`src/rtl/full_adder_reg_pkg.sv`:
```
// Shared constants for the registered full adder and its testbench.
package full_adder_reg_pkg;

    localparam int FA_MAX_WIDTH = 64;

endpackage

```
`src/rtl/full_adder_reg_if.sv`:
```
// Operand/result bundle for full_adder_reg.
// Handshake: in_valid qualifies a, b and ci on a rising edge. There is no
// ready, so every valid beat is accepted. out_valid marks the cycle after an
// accepted beat; sum and carry hold their last result while out_valid is low.
interface full_adder_reg_if #(
    parameter int WIDTH = 1
);
    logic             in_valid;
    logic [WIDTH-1:0] a;
    logic [WIDTH-1:0] b;
    logic             ci;
    logic [WIDTH-1:0] sum;
    logic             carry;
    logic             out_valid;

    modport master (
        output in_valid, a, b, ci,
        input  sum, carry, out_valid
    );

    modport slave (
        input  in_valid, a, b, ci,
        output sum, carry, out_valid
    );
endinterface

```
`src/rtl/fa_cell.sv`:
```
// One-bit combinational full adder; the ripple element of full_adder_reg.
module fa_cell (
    input  logic a,
    input  logic b,
    input  logic ci,
    output logic s,
    output logic co
);
    logic p;

    assign p  = a ^ b;
    assign s  = p ^ ci;
    assign co = (a & b) | (ci & p);
endmodule

```
`src/rtl/full_adder_reg.sv`:
```
// Registered WIDTH-bit ripple-carry adder: {carry, sum} = a + b + ci, one cycle
// of latency, loaded only on in_valid.
module full_adder_reg
    import full_adder_reg_pkg::*;
#(
    parameter int WIDTH = 1
) (
    input  logic              clk,
    input  logic              rst,
    full_adder_reg_if.slave   bus
);
    if (WIDTH < 1 || WIDTH > FA_MAX_WIDTH) begin : g_bad_width
        $error("full_adder_reg: WIDTH %0d outside 1..%0d", WIDTH, FA_MAX_WIDTH);
    end

    logic [WIDTH:0]   c;
    logic [WIDTH-1:0] s;

    assign c[0] = bus.ci;

    for (genvar i = 0; i < WIDTH; i++) begin : g_chain
        fa_cell u_cell (
            .a  (bus.a[i]),
            .b  (bus.b[i]),
            .ci (c[i]),
            .s  (s[i]),
            .co (c[i+1])
        );
    end

    logic [WIDTH-1:0] sum_q, sum_d;
    logic             carry_q, carry_d;
    logic             valid_q, valid_d;

    // Idle cycles keep the previous result, so stray operands cannot leak in.
    always_comb begin
        sum_d   = sum_q;
        carry_d = carry_q;
        valid_d = bus.in_valid;
        if (bus.in_valid) begin
            sum_d   = s;
            carry_d = c[WIDTH];
        end
    end

    always_ff @(posedge clk) begin
        if (rst) begin
            sum_q   <= '0;
            carry_q <= 1'b0;
            valid_q <= 1'b0;
        end else begin
            sum_q   <= sum_d;
            carry_q <= carry_d;
            valid_q <= valid_d;
        end
    end

    assign bus.sum       = sum_q;
    assign bus.carry     = carry_q;
    assign bus.out_valid = valid_q;
endmodule

```
`src/flat_wrapper.sv`:
```
// flat-port wrapper written by rule: the top's interface ports become plain ports
module full_adder_reg_flat import full_adder_reg_pkg::*;
#(
    parameter int WIDTH = 1
)
  (clk, rst, bus_in_valid, bus_a, bus_b, bus_ci, bus_sum, bus_carry, bus_out_valid);
  full_adder_reg_if #(.WIDTH(WIDTH)) bus_i ();
  input  logic clk;
  input  logic rst;
  input wire logic [$bits(bus_i.in_valid)-1:0] bus_in_valid;
  input wire logic [$bits(bus_i.a)-1:0] bus_a;
  input wire logic [$bits(bus_i.b)-1:0] bus_b;
  input wire logic [$bits(bus_i.ci)-1:0] bus_ci;
  output wire logic [$bits(bus_i.sum)-1:0] bus_sum;
  output wire logic [$bits(bus_i.carry)-1:0] bus_carry;
  output wire logic [$bits(bus_i.out_valid)-1:0] bus_out_valid;
  assign bus_i.in_valid = bus_in_valid;
  assign bus_i.a = bus_a;
  assign bus_i.b = bus_b;
  assign bus_i.ci = bus_ci;
  assign bus_sum = bus_i.sum;
  assign bus_carry = bus_i.carry;
  assign bus_out_valid = bus_i.out_valid;
  full_adder_reg #(.WIDTH(WIDTH)) u_core (.clk(clk), .rst(rst), .bus(bus_i));
endmodule
```
`config.mk`:
```
export PLATFORM = asap7
export DESIGN_NAME = full_adder_reg_flat
export DESIGN_NICKNAME = d
export VERILOG_FILES = /design/src/rtl/full_adder_reg_pkg.sv /design/src/rtl/full_adder_reg_if.sv /design/src/rtl/fa_cell.sv /design/src/rtl/full_adder_reg.sv /design/src/flat_wrapper.sv
export SDC_FILE = /design/constraint.sdc
export NUM_CORES = 1
export LEC_CHECK = 0
export ABC_AREA = 1
export BUFFER_PORTS_ARGS = -buffer_cell BUFx2_ASAP7_75t_R
export CAP_MARGIN = 40
export CORE_AREA = 1 1 5.1 5.3
export CORNER = TC
export CTS_BUF_LIST = BUFx8_ASAP7_75t_R
export CTS_CLUSTER_DIAMETER = 5
export CTS_CLUSTER_SIZE = 14
export DETAILED_ROUTE_END_ITERATION = 12
export DIE_AREA = 0 0 6.1 6.3
export GPL_ROUTABILITY_DRIVEN = 0
export SYNTH_ARGS = -nofsm -noshare
export SYNTH_HDL_FRONTEND = slang
export SYNTH_HIERARCHICAL = 1
export SYNTH_MINIMUM_KEEP_SIZE = 0
export SYNTH_SLANG_ARGS = --single-unit
```
`constraint.sdc`:
```
# times in ps, capacitances in fF
create_clock -name clk -period 190 [get_ports clk]
set_clock_uncertainty 5 [all_clocks]
set_input_delay 38 -clock clk [delete_from_list [all_inputs] [get_ports clk]]
set_output_delay 38 -clock clk [all_outputs]
set_load 10 [all_outputs]
```
Word-level counts from Yosys, hierarchy flattened
Index checks and enable logic that the tools add are counted.
{ "op_classes": {"bitwise": 5} }
{ "ops": {"columns": ["op", "count"], "rows": [
  ["bitwise AND 1 bit", 2],
  ["XOR 1 bit", 2],
  ["bitwise OR 1 bit", 1]
]} }
{ "totals": {"out_inout_bits": 3, "ff_bits": 3, "in_bits": 6} }

Logic depth before layout (Yosys ltp)
Gate-level depths: netlist (run 1).
{ "logic_depth": {"word_depth": 3, "ltp_mapped": 4, "depth_no_buf": 4} }

Hierarchy
Netlist (run 1), hierarchy kept.
{ "modules_own_cells": {"columns": ["module", "area_per_inst_um2", "instances", "cells_per_inst"], "rows": [
  ["full_adder_reg", 2.187, 1, 15],
  ["fa_cell", 0.350, 1, 3]
]} }

Least setup slack after synthesis (run 1)
No wires, ideal clock.
{ "synth_timing": {"kind": "input to register", "start": "input bus_a", "end": "register u_core.sum_q, in the netlist u_core/bus.sum", "slack_ps": 33.0, "arrival_ps": 131.7, "path_stages": 4, "setup_time_ps": 20.3, "n_path_buf": 0, "required_time_ps": 164.7, "cell_sequence": "FAx1 -> INVx3 -> NOR2x2 -> NOR2x2"} }
{ "synth_between": {"elab_chain_len": 2} }
{ "synth_lines": {"columns": ["item", "line", "text"], "rows": [
  ["from (decl)", "flat_wrapper.sv:11", "input wire logic [$bits(bus_i.a)-1:0] bus_a;"],
  ["XOR 1 bit", "fa_cell.sv:11", "assign p = a ^ b;"],
  ["XOR 1 bit", "fa_cell.sv:12", "assign s = p ^ ci;"],
  ["net u_core.s", "full_adder_reg.sv:17", "logic [WIDTH-1:0] s;"],
  ["to (signal assigned)", "full_adder_reg.sv:52", "sum_q <= sum_d;"],
  ["to (decl)", "full_adder_reg.sv:31", "logic [WIDTH-1:0] sum_q, sum_d;"]
]} }
The timed path passes the listed nets, and every way through them passes these cells.
A chain may end at the register's enable or synchronous reset.

Worst setup path in the final report (run 1)
{ "layout_timing": {"start": "register u_core.carry_q, in the netlist u_core/bus.carry", "end": "output bus_carry"} }
{ "layout_rtl": {"columns": ["item", "line", "text"], "rows": [
  ["from (decl)", "full_adder_reg.sv:32", "logic carry_q, carry_d;"],
  ["from (signal assigned)", "full_adder_reg.sv:53", "carry_q <= carry_d;"],
  ["to (decl)", "flat_wrapper.sv:15", "output wire logic [$bits(bus_i.carry)-1:0] bus_carry;"]
]} }
No word-level cell between the ends.

==> results.toml, run 1 <==
[run_status]
outcome = "finished clean"

[routing]
m3_routed_length_um = 11
wl_m2_um = 10
routed_via_density = 2.62
routed_wire_length_per_instance_um = 0.600
postRouteAntennaNets = 0
route.m4.wl_um = 11
drc = 0
wl_um = 36
num_vias = 157
count_of_routing_violations_after_the_opening_detailed_route_iteration = 5
drt_pass1_iterations = 2

[power]
pleak_uw = 0.00329
power_consumption_uw = 106
vdd.ir_drop.worst_mv = 4.18
pwr_density_cell_mw_per_mm2 = 23200

[worst_setup_path]
crit_slowest_cell = "DFFHQNx1_ASAP7_75t_R"
worst_setup_path_start_kind = "flop"
setup.worst_path.end_class = "primary output"
critical_path.n_buffers_inverters = 2
timing_worst_setup_path_type = "reg -> out"
timing.critical_path.fanout_max = 2
critical_path.cell_chain = "INVx3 -> BUFx2"
worst_path_dominant_cell_family = "flip-flops"
cpPeakStageDelay_ps = 54
required_time_worst_endpoint_ps = 147
critPathArrivalTime_ps = 144

[global_routing]
grt_use_total_pct = 1.71
grt_pass1_vias = 182
gr-total-overflow = 0
global_route_wire_length_before_repair_um = 67
maximum_number_of_pins_on_one_net_before_global_route_repair = 4

[logic_synthesis]
syn_area_per_cell_sq_um = 0.141
cell_area_after_synthesis_sq_um = 2.54
yosysUniqueCellTypes = 8
ys_seq_area_share_pct = 34.5
share_of_synthesized_flip_flops_with_an_asynchronous_set_or_reset_pct = 0
syn-num-nets = 25
post_synth_inst_count = 18
yosys-top-cells-area = "DFFHQNx1_ASAP7_75t_R 34%, NOR2x2_ASAP7_75t_R 29%, INVx3_ASAP7_75t_R 11%"
yosys.cell_count.top_type = "NOR2x2_ASAP7_75t_R"
ffs_latches_synth = 3
yosysTopAreaCell = "DFFHQNx1_ASAP7_75t_R"
commonest_cells_in_the_synthesized_netlist = "5 x NOR2x2_ASAP7_75t_R, 4 x INVx3_ASAP7_75t_R, 3 x DFFHQNx1_ASAP7_75t_R"
netlist.area_leader.share_pct = 34.5
dominantRegCellSynth = "DFFHQNx1_ASAP7_75t_R"
yosys_warnings = 34

[min_path]
hold_path.class = "in -> reg"

[sta]
layout_worst_path_cycle_share_pct = 98.2
layout_min_cycle_time_ps = 187
max_freq_mhz = 5360
hold_viol = 0
setup_viol_count_final = 0
max_slew.worst_pin.slew_ps = 63.2
fin_setup_tns_ps = 0
worst_slew_margin_rel_pct = 80.2
finalMaxSlewViolations = 0
setup_repair_after_global_routing_missed_its_margin = "false"

[cells_and_area]
nNetsFinal = 38
finish.instance_area_sq_um = 4.56
synthToLayoutAreaGrowth_pct = 79.9
share_of_final_layout_standard_cells_stronger_than_drive_strength_1_pct = 73.3
n_antenna_cell = 0
finalCoreUtilization_pct = 27.8

[floorplan]
top_level_ports = 9
floorplan.initialDensity_pct = 15.5
fp.coreArea_sq_um = 16.4
num_rows = 15
fp.dieArea_sq_um = 38.4
die_h_um = 6.30
dieWidth_um = 6.10

[clocking]
clock_root_buffer = "BUFx8_ASAP7_75t_R"
tritoncts = "done"
post_cts.repair.setup_buffers = 0
clk_pin_slew_ps = 9
ctsHoldBuffers = 0
cts_made_buffers = 3
ctsLongestPathBuffers = 2
post_cts_sizing = 0
number_of_sinks_handled_by_clock_tree_synthesis = 3
htree_num_levels = 1
clkLatencyLatePin_ps = 40

[place]
post-dp-hpwl_um = 32.4
io_buffers = 8
postPlaceCellArea_sq_um = 3.99

[flow_run]
max_cap_violations = 0
worst register-to-register path, stage by stage (launching register included):
cell and delay [ps]:
DFFHQNx1_ASAP7_75t_R 54, INVx3_ASAP7_75t_R 11, OAI21x1_ASAP7_75t_R 14, NOR2x2_ASAP7_75t_R 11
kinds of logic after synthesis:
kind of cell	share of synthesized area, %
adder cells (fa/ha/maj)	8.05
buffers and inverters	19.5
AO/OA/AOI/OAI	9.20
flip-flops	34.5
AND/OR/NAND/NOR	28.7
metrics by stage:
| stage | setup slack [ps] | hold slack, ps | cells |
|---|---|---|---|
| after detailed placement | 5.98 | 52.1 | 56 |
| after global placement | 6.32 | 52.1 | 56 |
| after global routing | 0.386 | 8.69 | 60 |
| final | 3.33 | 9.29 | 60 |
| after floorplan | 33.0 | 28.9 | 18 |
| after CTS | 2.78 | 9.16 | 60 |
sequential cells by signal (all words and copies together) (netlist names):
name and count:
u_core/bus.carry 1, u_core/bus.sum 1, u_core/bus.out_valid 1
final cells by class:
cell class                 instances  area [sq um]
tap                               30         0.875
sequential                         3         0.875
inverter                           7         0.496
multi-input combinational          8          1.17
fill                              94          11.8
clock buffer                       3         0.525
clock inverter                     1        0.0437
timing repair buffer               8         0.583
final timing paths:
| check | cells past startpoint | slack (ps) | end | start |
|---|---|---|---|---|
| setup / recovery | 2 | 3 | bus_carry | u_core/bus.carry |
| hold / removal | 2 | 9 | u_core/bus.out_valid | rst |
| setup reg to reg | 3 | 83 | u_core/bus.carry | u_core/bus.carry |
| hold reg to reg | 3 | 64 | u_core/bus.sum | u_core/bus.sum |
placed cells by master, fill, tap and decap left out:
cell type,Yosys,final
BUFx2_ASAP7_75t_R,0,8
NOR2x2_ASAP7_75t_R,5,5
INVx3_ASAP7_75t_R,4,4
BUFx8_ASAP7_75t_R,0,3
DFFHQNx1_ASAP7_75t_R,3,3
INVx1_ASAP7_75t_R,1,2
OAI21x1_ASAP7_75t_R,2,2
INVx5_ASAP7_75t_R,1,1
INVx2_ASAP7_75t_R,1,1
FAx1_ASAP7_75t_R,1,1
metal layers:
layer	track usage (%)	vias to the layer above	share of wire (%)
M1	-	70	-
M5	2.61	0	8.3
M7	0	-	0
M6	0	0	0
M4	2.29	3	31
M3	1.95	11	31
M2	2.15	73	28
report_power, final:
group,switching [uW],leakage [uW],internal [uW]
Clock,11.2,0.000742,53.9
Combinational,13.2,0.00186,6.32
Sequential,0.786,0.000682,20.3
Total,25.2,0.00329,80.5
Note: power is estimated with default switching activity, not from simulation.
==> inputs of run 2 (changes only) <==
Settings changed: BUFFER_PORTS_ARGS -buffer_cell BUFx2_ASAP7_75t_R to unset, DONT_BUFFER_PORTS set to 1, SLEW_MARGIN set to 20.
==> run 2 against run 1 <==
Effect of this change:
- combinational power fell by 15%
- critical path type unchanged
- largest cell class unchanged
- register-to-register slack got worse by 21 ps
- total power fell by 2.6%
- hold slack got worse by 9.2 ps
- clock power is essentially flat
- die area stayed put
- non-clock buffer count down 5
- first-iteration DRC count fell by 20%
==> results.toml, run 2 (synthesis gave the netlist of run 1 again) <==
[run_status]
outcome = "finished clean"

[clocking]
clkLatencyLatePin_ps = 40
tritoncts = "done"
clock_root_buffer = "BUFx8_ASAP7_75t_R"
htree_num_levels = 1
ctsHoldBuffers = 3
number_of_sinks_handled_by_clock_tree_synthesis = 3
clk_pin_slew_ps = 9
post_cts.repair.setup_buffers = 0
post_cts_sizing = 0
ctsLongestPathBuffers = 2
cts_made_buffers = 3

[routing]
routed_wire_length_per_instance_um = 0.673
routed_via_density = 2.62
top_layer = "M5"
wl_um = 37
route.m4.wl_um = 12
num_vias = 144
m3_routed_length_um = 10
count_of_routing_violations_after_the_opening_detailed_route_iteration = 4
postRouteAntennaNets = 0
drc = 0
drt_pass1_iterations = 2
wl_m2_um = 10

[power]
vdd.ir_drop.worst_mv = 3.66
pwr_density_cell_mw_per_mm2 = 24500
pleak_uw = 0.00291

[sta]
finalMaxSlewViolations = 0
setup_repair_after_global_routing_missed_its_margin = "false"
setup_viol_count_final = 0
layout_worst_path_cycle_share_pct = 93.8
hold_viol = 0
final.hold.worst_slack_ps = 0.108
layout_min_cycle_time_ps = 178
fin_setup_tns_ps = 0
worst_slew_margin_rel_pct = 70.2
max_freq_mhz = 5610
max_slew.worst_pin.slew_ps = 95.3

[worst_setup_path]
worst_path_dominant_cell_family = "buffers and inverters"
critical_path.n_buffers_inverters = 1
timing_worst_setup_path_type = "reg -> out"
setup.worst_path.end_class = "primary output"
critPathArrivalTime_ps = 135
critical_path.cell_chain = "INVx1"
cpPeakStageDelay_ps = 48
required_time_worst_endpoint_ps = 147
timing.critical_path.fanout_max = 1
worst_setup_path_start_kind = "flop"
crit_slowest_cell = "INVx1_ASAP7_75t_R"

[cells_and_area]
nNetsFinal = 33
n_antenna_cell = 0
mostFrequentLayoutCells = "5 x NOR2x2_ASAP7_75t_R, 4 x INVx3_ASAP7_75t_R, 3 x BUFx8_ASAP7_75t_R, 3 x DFFHQNx1_ASAP7_75t_R, 3 x BUFx2_ASAP7_75t_R"
fill_cells = 78
share_of_final_layout_standard_cells_stronger_than_drive_strength_1_pct = 68.0
synthToLayoutAreaGrowth_pct = 65.5
layout.cells.most_common = "NOR2x2_ASAP7_75t_R"

[global_routing]
maximum_number_of_pins_on_one_net_before_global_route_repair = 4
gr-total-overflow = 0
grt_use_total_pct = 1.81
grt_pass1_vias = 146
global_route_wire_length_before_repair_um = 68

[place]
post-dp-hpwl_um = 32.6
io_buffers = 0

[floorplan]
fp.coreArea_sq_um = 16.4
num_rows = 15
dieWidth_um = 6.10
top_level_ports = 9
fp.dieArea_sq_um = 38.4
floorplan.initialDensity_pct = 15.5
die_h_um = 6.30

[flow_run]
max_cap_violations = 0

[min_path]
hold_path.class = "in -> reg"
run 2: worst reg2reg max path, delay by kind of cell (launching register included):
family / cells / stage delay, ps
AO/OA/AOI/OAI: 1 / 20
flip-flops: 1 / 54
AND/OR/NAND/NOR: 1 / 11
buffers and inverters: 1 / 27
run 2: final timing paths:
kind                                           start                to  slack [ps]  cells after the start
worst min-delay path                             rst  u_core/bus.carry         0.1                      3
worst max-delay path            u_core/bus.out_valid     bus_out_valid          12                      1
worst min register to register        u_core/bus.sum    u_core/bus.sum          82                      3
worst max register to register      u_core/bus.carry  u_core/bus.carry          62                      3
run 2: area by class of cell:
cell class | count | area [sq um] | area share, %
Clock buffer | 3 | 0.525 | 12.5
Clock inverter | 1 | 0.0437 | 1.04
Inverter | 7 | 0.496 | 11.8
Multi-Input combinational cell | 8 | 1.17 | 27.8
Sequential cell | 3 | 0.875 | 20.8
Tap cell | 30 | 0.875 | 20.8
Timing Repair Buffer | 3 | 0.219 | 5.21
run 2: metal layers:
metal,vias up,global-route usage [%]
M6,0,0
M4,4,2.52
M3,12,1.55
M1,60,-
M5,0,2.61
M7,-,0
M2,68,2.97
run 2: stage by stage:
stage               cells  setup slack, ps  util (%)  total power [uW]  cell area (sq um)
floorplan              18             33.0         -              36.1               2.54
global placement       48             23.3      20.8              36.7               3.41
detailed placement     48             25.8      20.8              36.7               3.41
CTS                    55             11.1      25.6               104               4.20
global route           55             9.96      25.6               106               4.20
finish                 55             11.7      25.6               103               4.20
run 2: report_power, final:
group | switching [uW] | total, uW | internal, uW
clock network | 11.4 | 65.3 | 53.9
logic | 11.8 | 16.5 | 4.77
registers | 0.786 | 21.1 | 20.3
==> inputs of run 3 (changes only) <==
Settings changed: MAX_ROUTING_LAYER set to M5, REMOVE_ABC_BUFFERS set to 1.
==> run 3 against run 2 <==
Effect of this change:
- sequential power about the same
- count of clock-buffer cells in the layout unchanged
- first-iteration DRC count unchanged
- largest cell class unchanged
- sequential cell count unchanged
- combinational power about the same
- register-to-register slack about the same
- clock power about the same
- final cell count unchanged
- worst setup slack worse by 0.056 ps
==> results.toml, run 3 (synthesis gave the netlist of run 1 again) <==
[routing]
drc = 0
postRouteAntennaNets = 0
count_of_routing_violations_after_the_opening_detailed_route_iteration = 4
num_vias = 140
drt_pass1_iterations = 2
routed_wire_length_per_instance_um = 0.709
wl_um = 39
routed_via_density = 2.55

[clocking]
htree_num_levels = 1
post_cts.repair.setup_buffers = 0
cts_made_buffers = 3
clk_pin_slew_ps = 9
number_of_sinks_handled_by_clock_tree_synthesis = 3
clock_root_buffer = "BUFx8_ASAP7_75t_R"
tritoncts = "done"
clkLatencyLatePin_ps = 40
ctsLongestPathBuffers = 2

[worst_setup_path]
reg2regPathDepth = 3
required_time_worst_endpoint_ps = 147
regToRegSetupSlack_ps = 61
critical_path.cell_chain = "INVx1"
critical_path.n_buffers_inverters = 1
timing_worst_setup_path_type = "reg -> out"
cpPeakStageDelay_ps = 48
worst_r2r_startpoint = "u_core/bus.sum"
critPathArrivalTime_ps = 135
worst_setup_path_start_kind = "flop"
timing.rr.end = "u_core/bus.sum"
worst_path_dominant_cell_family = "buffers and inverters"
crit_slowest_cell = "INVx1_ASAP7_75t_R"
setup.worst_path.end_class = "primary output"
timing.critical_path.fanout_max = 1

[place]
post-dp-hpwl_um = 32.4
io_buffers = 0
postPlaceCellArea_sq_um = 3.41

[floorplan]
top_level_ports = 9
die_h_um = 6.30
fp.coreArea_sq_um = 16.4
num_rows = 15
fp.dieArea_sq_um = 38.4
dieWidth_um = 6.10
floorplan.initialDensity_pct = 15.5

[min_path]
min_to = "u_core/bus.carry"
worst_hold_path_depth = 3
min_from = "rst"
hold_path.class = "in -> reg"

[power]
pleak_uw = 0.00291
vdd.ir_drop.worst_mv = 3.91
pwr_density_cell_mw_per_mm2 = 24500

[cells_and_area]
share_of_final_layout_standard_cells_stronger_than_drive_strength_1_pct = 68.0
finalCoreUtilization_pct = 25.6
finish.instance_area_sq_um = 4.20
synthToLayoutAreaGrowth_pct = 65.5
mostFrequentLayoutCells = "5 x NOR2x2_ASAP7_75t_R, 4 x INVx3_ASAP7_75t_R, 3 x BUFx8_ASAP7_75t_R, 3 x DFFHQNx1_ASAP7_75t_R, 3 x BUFx2_ASAP7_75t_R"
layout.cells.most_common = "NOR2x2_ASAP7_75t_R"
n_antenna_cell = 0
nNetsFinal = 33

[flow_run]
max_cap_violations = 0

[global_routing]
maximum_number_of_pins_on_one_net_before_global_route_repair = 4
grt_pass1_vias = 150
gr-total-overflow = 0
grt_use_total_pct = 2.33
global_route_wire_length_before_repair_um = 66

[sta]
fin_setup_tns_ps = 0
max_slew.worst_pin.slew_ps = 95.4
hold_viol = 0
layout_min_cycle_time_ps = 178
setup_viol_count_final = 0
setup_repair_after_global_routing_missed_its_margin = "false"
layout_worst_path_cycle_share_pct = 93.9
max_freq_mhz = 5610
finalMaxSlewViolations = 0
worst_slew_margin_rel_pct = 70.2

[run_status]
outcome = "finished clean"
## run 3: metal layers
layer  up-vias  share of wire (%)  global-route usage [%]  routed length (um)
M7           -                  0                       -                   0
M6           0                  0                       -                   0
M5           0                 10                    2.61                   4
M4           4                 23                    1.83                   9
M3          12                 28                    1.55                  11
M2          64                 36                    3.48                  14
M1          60                  -                       -                   -
## run 3: where the power goes
group	total, uW	internal (uW)	switching, uW
sequential	21.1	20.3	0.786
combinational	16.6	4.78	11.8
clock	65.2	53.9	11.3
## run 3: how the worst max path moves through the flow
stage,startpoint,to,slack [ps],cells after the start
after global routing,u_core/bus.out_valid,bus_out_valid,10,1
final,u_core/bus.out_valid,bus_out_valid,12,1
after floorplan,bus_a,u_core/bus.sum,33,4
after global placement,bus_a,u_core/bus.sum,25,4
after CTS,u_core/bus.out_valid,bus_out_valid,11,1
after detailed placement,bus_a,u_core/bus.sum,26,4
## run 3: area by class of cell
class / count / area [sq um]
Clock buffer: 3 / 0.525
Clock inverter: 1 / 0.0437
Tap cell: 30 / 0.875
Sequential cell: 3 / 0.875
Fill cell: 78 / 12.2
Multi-Input combinational cell: 8 / 1.17
Timing Repair Buffer: 3 / 0.219
Inverter: 7 / 0.496
## run 3: timing repair
item,in CTS,in global routing
setup endpoints to repair,0,0
endpoints found under the hold margin,3,0
hold buffers,3,0
gates resized for setup,0,0
## run 3: stage by stage
| stage | power, uW | hold WS [ps] | setup slack, ps | instances |
|---|---|---|---|---|
| 2_1_floorplan | 36.1 | 28.9 | 33.0 | 18 |
| 3_3_place_gp | 36.7 | 29.4 | 25.1 | 48 |
| 3_5_place_dp | 36.7 | 29.4 | 25.6 | 48 |
| 4_1_cts | 104 | 0.549 | 11.1 | 55 |
| 5_1_grt | 105 | 1.52 | 9.84 | 55 |
| 6_report | 103 | 0.248 | 11.7 | 55 |
